`config.mk`:
```
export PLATFORM = ihp-sg13g2
export DESIGN_NAME = lane_seq_fsm
export DESIGN_NICKNAME = d
export VERILOG_FILES = /design/src/rtl/lane_seq_fsm.sv
export SDC_FILE = /design/constraint.sdc
export NUM_CORES = 1
export LEC_CHECK = 0
export BUFFER_PORTS_ARGS = -buffer_cell sg13g2_buf_1
export CORE_AREA = 18 18 81 84
export DETAILED_ROUTE_END_ITERATION = 7
export DIE_AREA = 0 0 99 102
export PLACE_DENSITY_LB_ADDON = 0.12
export SLEW_MARGIN = 0
export SYNTH_ARGS = -nofsm -noshare
export SYNTH_HDL_FRONTEND = slang
export SYNTH_SLANG_ARGS = --single-unit
```
`constraint.sdc`:
```
create_clock -name clk -period 0.9 [get_ports clk]
set_input_delay 0.09 -clock clk [delete_from_list [all_inputs] [get_ports clk]]
set_output_delay 0.09 -clock clk [all_outputs]
set_load 0.005 [all_outputs]
```
`src/rtl/lane_seq_fsm.sv`:
```
// Moore output sequencer: walks NUM_SEL lanes holding each HOLD_CYCLES, strobes the buffer,
// with sticky illegal-state detection and a scan chain over all state flops.
module lane_seq_fsm #(
  parameter int NUM_SEL     = 4,
  parameter int HOLD_CYCLES = 1,
  localparam int SEL_W      = $clog2(NUM_SEL),
  localparam int HC_W       = (HOLD_CYCLES > 1) ? $clog2(HOLD_CYCLES) : 1
) (
  input  logic             clk,
  input  logic             rst_n,
  input  logic             data_avail,
  input  logic             err_clr,
  input  logic             scan_en,
  input  logic             scan_in,
  output logic             scan_out,
  output logic             buf_en,
  output logic [SEL_W-1:0] out_sel,
  output logic             out_writing,
  output logic             frame_done,
  output logic             err
);

  localparam int CHAIN_L = 3 + SEL_W + HC_W;
  localparam logic [SEL_W-1:0] LANE_MAX = SEL_W'(NUM_SEL - 1);
  localparam logic [HC_W-1:0]  HOLD_MAX = HC_W'(HOLD_CYCLES - 1);

  typedef enum logic [2:0] {
    S_IDLE   = 3'd0,
    S_LOAD   = 3'd1,
    S_WRITE  = 3'd2,
    S_BUFFER = 3'd3,
    S_CHECK  = 3'd4,
    S_ERROR  = 3'd5
  } state_t;

  state_t             state, state_n;
  logic [SEL_W-1:0]   lane_cnt, lane_n;
  logic [HC_W-1:0]    hold_cnt, hold_n;
  logic [CHAIN_L-1:0] chain, shifted;

  assign chain    = {state, lane_cnt, hold_cnt};
  assign shifted  = {chain[CHAIN_L-2:0], scan_in};
  assign scan_out = chain[CHAIN_L-1];

  // Shifting may load the unnamed encodings 6/7; the cast keeps them so they can be caught.
  always_ff @(posedge clk) begin
    if (!rst_n) begin
      state    <= S_IDLE;
      lane_cnt <= '0;
      hold_cnt <= '0;
    end else if (scan_en) begin
      state    <= state_t'(shifted[CHAIN_L-1 -: 3]);
      lane_cnt <= shifted[HC_W +: SEL_W];
      hold_cnt <= shifted[HC_W-1:0];
    end else begin
      state    <= state_n;
      lane_cnt <= lane_n;
      hold_cnt <= hold_n;
    end
  end

  always_comb begin
    state_n = state;
    lane_n  = lane_cnt;
    hold_n  = hold_cnt;
    case (state)
      S_IDLE:   if (data_avail) state_n = S_LOAD;
      S_LOAD: begin
        state_n = S_WRITE;
        lane_n  = '0;
        hold_n  = '0;
      end
      S_WRITE: begin
        if (lane_cnt > LANE_MAX || hold_cnt > HOLD_MAX) begin
          state_n = S_ERROR;
        end else if (hold_cnt < HOLD_MAX) begin
          hold_n = hold_cnt + HC_W'(1);
        end else begin
          hold_n = '0;
          if (lane_cnt == LANE_MAX) state_n = S_BUFFER;
          else                      lane_n  = lane_cnt + SEL_W'(1);
        end
      end
      S_BUFFER: state_n = S_CHECK;
      S_CHECK:  state_n = data_avail ? S_LOAD : S_IDLE;
      S_ERROR:  if (err_clr) state_n = S_IDLE;
      default:  state_n = S_ERROR;
    endcase
  end

  always_comb begin
    buf_en      = 1'b0;
    out_sel     = '0;
    out_writing = 1'b0;
    frame_done  = 1'b0;
    err         = 1'b0;
    case (state)
      S_IDLE: begin
        out_sel     = SEL_W'(1);
        out_writing = 1'b1;
      end
      S_LOAD: ;
      S_WRITE: begin
        out_sel     = lane_cnt;
        out_writing = 1'b1;
      end
      S_BUFFER: buf_en = 1'b1;
      S_CHECK: begin
        out_sel     = SEL_W'(1);
        out_writing = 1'b1;
        frame_done  = 1'b1;
      end
      S_ERROR:  err = 1'b1;
      default: ;
    endcase
  end

endmodule

```
# ---- Word level (Yosys, flattened, before mapping)
# Index checks and enable logic that the tools add are counted.
dict set report classes {
  magnitude_cmp 1
  reduce_logical 7
  n_eq_ne 11
  addsub 1
  muxes 19
}
# operator count
set op_table {}
lappend op_table {{one-hot mux 3 bit (6 select lines)} 1}
lappend op_table {{2-to-1 mux 3 bit} 5}
lappend op_table {{inequality test 3 bit, second input constant} 4}
lappend op_table {{one-hot mux 2 bit (2 select lines)} 2}
lappend op_table {{2-to-1 mux 1 bit} 7}
lappend op_table {{equality test 3 x 2 -> 1 bit, second input constant} 2}
lappend op_table {{equality test 3 bit, second input constant} 2}
lappend op_table {{2-to-1 mux 2 bit} 3}
lappend op_table {{AND reduction 3 bit} 2}
lappend op_table {{inequality test 4 bit, second input constant} 1}
lappend op_table {{equality test 3 x 1 -> 1 bit, second input constant} 1}
lappend op_table {{logical NOT 3 bit} 1}
lappend op_table {{nonzero test 3 bit} 1}
lappend op_table {{OR reduction 3 bit} 1}
lappend op_table {{adder 2 x 1 -> 2 bit, second input constant} 1}
lappend op_table {{equality test 2 bit, second input constant} 1}
lappend op_table {{one-hot mux 1 bit (2 select lines)} 1}
lappend op_table {{AND reduction 2 bit} 1}
lappend op_table {{OR reduction 2 bit} 1}
lappend op_table {{> comparator 1 bit, second input constant} 1}
dict set report word_totals {
  elab_cells 42
  out_inout_bits 7
  ff_bits 6
}

# ---- Longest topological paths before layout
# Gate-level depths: netlist of run 1.
dict set report logic_depth {
  depth_word 5
  mapped_depth 5
  depth_no_buf 4
}

# ---- Worst setup path after synthesis of run 1
# OpenSTA, ideal clock, no wires.
dict set report synth_path {
  path_type {register to register}
  startpoint {register state[0]}
  endpoint {register state[0]}
  stages_incl_launch_ff 6
  path_slack_ps 141
  setup_time_ps 132
  n_path_buf 1
  arrival_time_ps 627
  synth_period_minus_slack_ps 759
  path_cell_list {dfrbpq_1 -> buf_8 -> nand2b_2 -> nor3_2 -> a21o_1 -> a221oi_1}
}
dict set report synth_via {
  elab_chain_cells 3
  elab_cells_between_ends 12
}
# item line_no
set synth_lines {}
lappend synth_lines {{start: declaration} 36} ;# state_t state, state_n;
lappend synth_lines {{start signal: assignment} 52} ;# state <= state_t'(shifted[CHAIN_L-1 -: 3]);
lappend synth_lines {{start signal: assignment} 56} ;# state <= state_n;
lappend synth_lines {{equality test 3 bit (tied with other cells)} 66} ;# case (state)
lappend synth_lines {{one-hot mux 3 bit (6 select lines) (tied with other cells)} 66}
lappend synth_lines {{2-to-1 mux 3 bit or AND reduction 3 bit (tied branches)} --}
# Parallel ways exist; a longest one is shown, timed or not.
# A chain may end at the register's enable or synchronous reset.

# ---- Worst setup path in the final report of run 1
# Same ends and word-level chain as after synthesis.

==> results of run 1 <==
[registers in the layout (all words and copies together) (netlist names)]
signal / cells
lane_cnt: 2
state: 3
hold_cnt: 1
[area by class of cell]
type	instances	area (um^2)	share of cell area
Sequential cell	6	299	0.327
Timing Repair Buffer	17	125	0.137
Tie cell	6	43.5	0.0476
Clock buffer	3	27.2	0.0298
Inverter	5	27.2	0.0298
Multi-Input combinational cell	39	392	0.429
[power groups by stage]
| stage | logic [mW] | clock network [mW] | registers [mW] |
|---|---|---|---|
| 2_1_floorplan | 0.0664 | 0 | 0.385 |
| 3_3_place_gp | 0.0759 | 0 | 0.392 |
| 3_5_place_dp | 0.0737 | 0 | 0.391 |
| 4_1_cts | 0.0745 | 0.136 | 0.387 |
| 5_1_grt | 0.0854 | 0.148 | 0.391 |
| 6_report | 0.0753 | 0.132 | 0.390 |
[timing repair]
action | CTS | global route
endpoints found under the setup margin | 2 | 5
pin swaps | 0 | 0
gates resized for setup | 1 | 4
[placed cells by master (no fill, tap or decap), types with 2 or more instances in the layout]
| master | instances |
|---|---|
| a21oi_1 | 5 |
| a22oi_1 | 3 |
| and2_1 | 3 |
| buf_1 | 16 |
| buf_2 | 4 |
| dfrbpq_1 | 3 |
| dfrbpq_2 | 3 |
| inv_1 | 5 |
| nand2b_1 | 4 |
| nand3_1 | 2 |
| nor2_1 | 5 |
| nor2b_1 | 3 |
| nor3_1 | 2 |
| nor3_2 | 2 |
| o21ai_1 | 3 |
| tiehi | 6 |
[worst max-delay path, delay by kind of cell, from the launching register on]
kind / cells / cell delay, ps
buf+inv: 2 / 170
simple gates: 1 / 100
flops: 1 / 220
compound gates: 2 / 210
[path summary, 6_finish.rpt]
kind,to,cells after the start,startpoint,slack (ps)
min,lane_cnt[0]$_SDFFE_PN0P_,3,rst_n,120
max,state[0]$_SDFFE_PN0P_,5,state[0]$_SDFFE_PN0P_,60
min reg2reg,lane_cnt[1]$_SDFFE_PN0P_,2,lane_cnt[1]$_SDFFE_PN0P_,350
max reg2reg,state[0]$_SDFFE_PN0P_,5,state[0]$_SDFFE_PN0P_,60
[through the flow]
stage,power [mW],instances,setup slack (ps)
6_report,0.597,76,61.4
5_1_grt,0.625,76,0.214
4_1_cts,0.598,76,14.4
3_5_place_dp,0.465,73,30.3
3_3_place_gp,0.468,73,61.4
2_1_floorplan,0.451,59,141
[kinds of logic (layout without fill, tap and decap cells)]
family / Yosys count / in the layout / synth area share
and+or+nand+nor: 25 / 25 / 0.297
buffers and inverters: 8 / 25 / 0.115
DFF: 6 / 6 / 0.381
AOI/OAI and AO/OA: 13 / 13 / 0.172
other: 1 / 6 / 0.00941
muxes: 1 / 1 / 0.0259
[per-layer routing]
| layer | global-route usage | routed length [um] | vias to the layer above | share of wire |
|---|---|---|---|---|
| Metal5 | 0 | 0 | - | 0 |
| Metal4 | 0 | 13 | 0 | 0.0076 |
| Metal3 | 0.0446 | 861 | 2 | 0.50 |
| Metal2 | 0.0583 | 844 | 197 | 0.49 |
| Metal1 | - | - | 226 | - |
[synthesized netlist by cell type (all sizes together)]
master / count
a21o: 1
a21oi: 5
a221oi: 1
a22oi: 3
and2: 3
buf: 3
dfrbpq: 6
inv: 5
mux2: 1
nand2: 1
nand2b: 5
nand3: 2
nor2: 6
nor2b: 3
nor3: 4
nor4: 1
o21ai: 3
tiehi: 1
==> impl_metrics.ini, run 1 <==
[grt]
grt_overflow = 0
grt_usage = 0.0254
grt_pass1_wl_um = 2680
antenna_found_initial = 0
grt_pass1_vias = 422
grt_max_degree = 9

[floorplanning]
rows = 17
ios = 13
dieArea_mm2 = 0.0101
die_w_um = 99
fp.dieH_um = 102
start_util = 0.192
core-area_mm2 = 0.00401
n_tap_cell = 0

[power_and_ir_drop]
power_density_mw_per_mm2 = 653
p_sw_frac = 0.199
p_sw_uw = 119
p_clk_frac = 0.220
ir_drop_v = 0.00199
internal_power_uw = 478
comb_power_share = 0.126
leakagePower_nw = 192
seqPwrFrac = 0.653

[sta]
hold_ws_ps = 121
relSlewSlack = 0.942
drv_fanout = 0
grt_setup_unrepaired = no
hold_viol_final = 0
tightest_slew_ps = 145
clock_skew_ps = 1.20
finalCriticalPeriod_ps = 839
clock.fmax_mhz = 1190
maxSlewViolCount = 0
fin_crit_sh = 0.932
finalSetupTns_ps = 0
setup_viol = 0

[setup_path]
max_stage_delay_ps = 220
critPathMaxFanout = 7
worstPathCellList = buf_1, inv_1, nor2_1, a21oi_1, a221oi_1
crit_path_start_kind = flip-flop
crit_type = flip-flop to flip-flop
cp.arrival_ps = 850
crit_path_top_delay_cell = dfrbpq_2
cp-end-kind = flip-flop
required_ps = 910

[clocking]
cts_buffer_depth = 2
cts_num_sinks = 6
cts.clk_slew.worst_paths_ps = 40
cts_setup_buffers = 0
cts-hold-fix-buffers = 0
cts_buffers = 3
htree_levels = 1
clk_latency_ps = 150
cts_root_buf = buf_2
cts_tree = built

[final_layout]
utilization = 0.228
antenna_cells = 0
finalInstanceArea_um2 = 914
syn2layout_area_growth_pct = 18.6
fin_nets = 84
fill_cells = 305
drive_gt1_frac = 0.158

[place]
port_buffers = 12
post_dp_cell_area_um2 = 871
hpwl_um = 1350
place_congestion = 0.459

[synth]
synth_area_um2 = 771
syn_area_per_cell_um2 = 14.3
syn_inst = 54
synth.top_cell.area_share = 0.381
synth_area_leaders = dfrbpq_1 (38%), buf_8 (6.1%), a21oi_1 (5.9%)
yosysTopAreaCell = dfrbpq_1
yosysSeqAreaShare = 0.381
synth_cell_types = 21
ys_warn_count = 1
ys_seq_elements = 6

[detailed_routing]
via_count = 425
dr.pass1.iters = 3
wl_per_cell_um = 22.6
postRouteAntennaNets = 0
drt_iter0_drc = 4
drt_wl_total_um = 1720
via_per_inst = 5.59
drc = 0

[outcome]
outcome = finished clean

[worst_hold_path]
hold_class = input port to flip-flop

[flow_run]
cap_violations = 0
(Power assumes the default switching activity.)
==> run 2, diff against run 1 <==
- ABC_AREA: not set -> 1
- CAP_MARGIN: not set -> 20
==> run 2 against run 1 <==
  * Utilization is 6.0 points higher
  * Combinational power grew to 2.9 times the previous value
  * Synthesized cell count increased by 31%
  * Critical path type unchanged
  * The flow now finishes with violations (negative setup slack)
  * Routed wire length grew 13%
  * Register-to-register slack worse by 60 ps
==> impl_metrics.ini, run 2 <==
[synth]
ys_warn_count = 1
yosys_most_used_dff = dfrbpq_1
synth.top_cell.area_share = 0.351
syn_inst = 71
yosysTopAreaCell = dfrbpq_1
synth_area_um2 = 838
yosysSeqAreaShare = 0.351
synth_area_leaders = dfrbpq_1 (35%), nand2_1 (9.5%), nand3_1 (7.6%)
ys_seq_elements = 6
synth_cell_types = 18
yosys-top-cells-count = nand2_1 (11), inv_1 (10), nor2_1 (8)
syn_area_per_cell_um2 = 11.8
synth.most_common_cell = nand2_1

[grt]
grt_pass1_wl_um = 2960
grt_max_degree = 9
antenna_found_initial = 0
grt_pass1_vias = 552
grt_usage = 0.0278
grt_overflow = 0

[sta]
tightest_slew_ps = 174
fin_ws_ps = -0.706
hold_viol_final = 0
clock_skew_ps = 4.38
finalCriticalPeriod_ps = 901
grt_setup_unrepaired = yes
clock.fmax_mhz = 1110
setup_viol = 1
relSlewSlack = 0.930
maxSlewViolCount = 0
finalSetupTns_ps = -0.706
drv_fanout = 0
fin_crit_sh = 1.00
hold_ws_ps = 147

[setup_path]
critPathMaxFanout = 8
cp-end-kind = flip-flop
crit_buf_inv = 2
cpMostUsedCell = nor2b_1
cp.arrival_ps = 930
r2r-start = state[1]$_SDFFE_PN0P_
path_depth = 9
max_stage_delay_ps = 220
reg2regPathDepth = 9
required_ps = 930
crit_path_top_delay_cell = dfrbpq_2
worstPathCellList = inv_2, nand3_1, buf_2, nor2b_1, nor2b_1, nand2_1, nand3_1, nand2_2, nor2b_1
crit_type = flip-flop to flip-flop
r2r_end = state[0]$_SDFFE_PN0P_
r2r_slack_ps = -0.7
critPathTopFamily = simple AND/OR/NAND/NOR gates
crit_path_start_kind = flip-flop

[clocking]
cts_buffer_depth = 2
htree_levels = 1
cts-hold-fix-buffers = 0
cts.clk_slew.worst_paths_ps = 40
cts_tree = built
cts_buffers = 3
clk_latency_ps = 140
cts_num_sinks = 6
cts_root_buf = buf_2

[final_layout]
top_register = state
final_common_cell = buf_1
drive_gt1_frac = 0.236
fill_cells = 297
syn2layout_area_growth_pct = 37.7
multi_input_area_um2 = 508
top_regs = state (3), lane_cnt (2), hold_cnt (1)
final_cell_mix = buf_1 (22), inv_1 (9), nand2_1 (9)
antenna_cells = 0
fin_nets = 114
utilization = 0.288
largest_register_ffs = 3
layout.cells.non_filler = 106
seqCellArea_um2 = 299
finalInstanceArea_mm2 = 0.00115

[worst_hold_path]
worstHoldEndpoint = hold_cnt$_SDFFE_PN0P_
hold_class = input port to flip-flop
hold_start = scan_in
holdPathStages = 3

[floorplanning]
core-area_mm2 = 0.00401
n_tap_cell = 0
start_util = 0.209
fp.dieH_um = 102
die_w_um = 99
dieArea_mm2 = 0.0101
rows = 17
ios = 13

[detailed_routing]
wl_per_cell_um = 18.3
dr.pass1.iters = 4
drc = 0
drt_wl_total_um = 1940
postRouteAntennaNets = 0
via_count = 532
drt_iter0_drc = 42
via_per_inst = 5.02

[power_and_ir_drop]
leakagePower_nw = 179
power_density_mw_per_mm2 = 665
ir_drop_v = 0.00484
power_uw = 767

[place]
hpwl_um = 1470
post_dp_cell_area_mm2 = 0.00101
dp_slack_ps = -46.1
dp_cells = 94
port_buffers = 12
place_congestion = 0.451

[flow_run]
cap_violations = 0

[outcome]
outcome = complete, but fails checks
violations = negative setup slack
-- run 2: logic make-up after synthesis --
| group | share of synthesized area |
|---|---|
| simple gates | 0.446 |
| compound gates | 0.130 |
| other cells | 0.00866 |
| flops | 0.351 |
| buf+inv | 0.0649 |
-- run 2: metal layers --
layer   up-vias  global-route usage  wire (um)
Metal5        -                   0          0
Metal4        0                   0         81
Metal3        8              0.0446        855
Metal2      223              0.0691       1010
Metal1      301                   -          -
-- run 2: worst max-delay path by stage --
stage | start | end | slack (ps)
finish | state[1]$_SDFFE_PN0P_ | state[0]$_SDFFE_PN0P_ | -0.7
global route | state[1]$_SDFFE_PN0P_ | state[0]$_SDFFE_PN0P_ | -80
CTS | state[2]$_SDFFE_PN0P_ | out_sel[0] | 1
detailed placement | state[1]$_SDFFE_PN0P_ | state[0]$_SDFFE_PN0P_ | -50
global placement | state[1]$_SDFFE_PN0P_ | state[0]$_SDFFE_PN0P_ | -50
floorplan | state[2]$_SDFFE_PN0P_ | lane_cnt[1]$_SDFFE_PN0P_ | 50
-- run 2: timing repair --
item / CTS / global route
pin swaps: 1 / 5
setup buffers: 1 / 8
setup endpoints to repair: 3 / 8
gates resized for setup: 3 / 12
-- run 2: final cells by class --
cell class	instances	area share
multi-input combinational	54	0.440
tie	6	0.0377
inverter	10	0.0487
sequential	6	0.259
clock buffer	3	0.0236
timing repair buffer	27	0.190
-- run 2: tightest hold or removal path: cells and delay by family --
kind / cells / cell delay [ps]
and+or+nand+nor: 1 / 40
buffers and inverters: 1 / 50
AOI/OAI and AO/OA: 1 / 80
-- run 2: power breakdown --
group	internal (mW)	switching (mW)
Combinational	0.105	0.113
Clock	0.0654	0.0606
Sequential	0.400	0.0226
Total	0.570	0.197
==> run 3, diff against run 2 <==
- PLACE_DENSITY: not set -> 0.4
- PLACE_DENSITY_LB_ADDON: 0.12 -> not set
==> run 3 against run 2 <==
  * The run now ends clean
  * Clock power increased by 4%
  * Combinational power hardly changed
  * Clock skew decreased by 3.4 ps
  * Critical path type unchanged
  * Largest power group unchanged
  * Highest routed layer unchanged
==> impl_metrics.ini, run 3 (synthesized netlist as in run 2, its figures left out) <==
[power_and_ir_drop]
power_density_mw_per_mm2 = 672
ir_drop_v = 0.00707
leakagePower_nw = 178

[clocking]
cts_num_sinks = 6
clk_latency_ps = 150
htree_levels = 1
cts_buffer_depth = 2
cts_tree = built
cts_root_buf = buf_2
cts_buffers = 3
cts-hold-fix-buffers = 0
cts.clk_slew.worst_paths_ps = 40

[outcome]
outcome = finished clean

[grt]
grt_pass1_vias = 549
grt_pass1_wl_um = 3150
grt_max_degree = 8
grt_overflow = 0
antenna_found_initial = 0
grt_usage = 0.0294

[setup_path]
r2r-start = state[2]$_SDFFE_PN0P_
crit_type = flip-flop to flip-flop
cp-end-kind = flip-flop
crit_path_top_delay_cell = dfrbpq_2
required_ps = 940
r2r_slack_ps = 10
max_stage_delay_ps = 220
critPathMaxFanout = 6
r2r_end = state[0]$_SDFFE_PN0P_
cp.arrival_ps = 930
critPathTopFamily = simple AND/OR/NAND/NOR gates
crit_path_start_kind = flip-flop
crit_buf_inv = 3
worstPathCellList = buf_1, buf_1, inv_1, o21ai_1, nand2_1, nand2_1, nand3_1, nor2b_1
reg2regPathDepth = 8

[floorplanning]
start_util = 0.209
ios = 13
die_w_um = 99
rows = 17
core-area_mm2 = 0.00401
n_tap_cell = 0
dieArea_mm2 = 0.0101
fp.dieH_um = 102

[final_layout]
antenna_cells = 0
fin_nets = 117
finalInstanceArea_mm2 = 0.00114
top_register = state
largest_register_ffs = 3
utilization = 0.286
drive_gt1_frac = 0.193
final_common_cell = buf_1
syn2layout_area_growth_pct = 36.6
layout.cells.non_filler = 109
top_regs = state (3), lane_cnt (2), hold_cnt (1)
final_cell_mix = buf_1 (26), nand2_1 (11), inv_1 (9)
fill_cells = 300

[sta]
clock_skew_ps = 0.982
maxSlewViolCount = 0
grt_setup_unrepaired = yes
finalSetupTns_ps = 0
tightest_slew_ps = 136
clock.fmax_mhz = 1130
drv_fanout = 0
relSlewSlack = 0.946
setup_viol = 0
fin_ws_ps = 11.3
finalCriticalPeriod_ps = 889
fin_crit_sh = 0.987
hold_viol_final = 0

[place]
place_congestion = 0.451
dp_slack_ps = -2.78
dp_cells = 97
post_dp_cell_area_mm2 = 0.00103
hpwl_um = 1510
port_buffers = 12

[detailed_routing]
drc = 0
dr.pass1.iters = 4
drt_iter0_drc = 26
postRouteAntennaNets = 0
wl_per_cell_um = 17.8
via_per_inst = 5.03
via_count = 548
drt_wl_total_um = 1940

[worst_hold_path]
worstHoldEndpoint = hold_cnt$_SDFFE_PN0P_
hold_start = scan_in
holdPathStages = 3
hold_class = input port to flip-flop

[flow_run]
cap_violations = 0
[run 3: what timing repair did]
action / in CTS / in global routing
pin swaps: 1 / 4
hold endpoints to repair: 0 / 0
setup endpoints to repair: 4 / 10
gates resized for setup: 2 / 7
setup buffers: 3 / 7
[run 3: how the worst max path moves through the flow]
stage,startpoint,end,cells after the start,slack (ps)
6_report,state[2]$_SDFFE_PN0P_,state[0]$_SDFFE_PN0P_,8,10
3_3_place_gp,state[1]$_SDFFE_PN0P_,state[2]$_SDFFE_PN0P_,6,30
3_5_place_dp,state[2]$_SDFFE_PN0P_,lane_cnt[1]$_SDFFE_PN0P_,7,-3
5_1_grt,state[2]$_SDFFE_PN0P_,out_sel[0],5,-80
4_1_cts,state[2]$_SDFFE_PN0P_,out_sel[0],5,7
2_1_floorplan,state[2]$_SDFFE_PN0P_,lane_cnt[1]$_SDFFE_PN0P_,7,50
[run 3: per-stage QoR]
step	hold WS (ps)	total power, mW
floorplan	182	0.533
global placement	300	0.610
detailed placement	298	0.607
CTS	132	0.756
global route	141	0.829
finish	138	0.769
[run 3: final cells by class]
| type | instances | area (um^2) | area share |
|---|---|---|---|
| Clock buffer | 3 | 27.2 | 0.0238 |
| Inverter | 10 | 56.2 | 0.0491 |
| Multi-Input combinational cell | 54 | 494 | 0.431 |
| Sequential cell | 6 | 299 | 0.261 |
| Tie cell | 6 | 43.5 | 0.0380 |
| Timing Repair Buffer | 30 | 225 | 0.197 |
[run 3: power breakdown]
part / switching (mW) / internal, mW
clock: 0.0655 / 0.0655
combinational: 0.116 / 0.102
sequential: 0.0200 / 0.400
[run 3: layer usage]
metal	GRT usage	up-vias	wire, um
Metal5	0	-	0
Metal2	0.0790	235	1120
Metal1	-	309	-
Metal3	0.0424	4	801
Metal4	0	0	13
[run 3: worst min-delay path, delay by kind of cell]
family	cells	cell delay [ps]
buffers and inverters	1	50
AOI/OAI and AO/OA	1	80
and+or+nand+nor	1	40
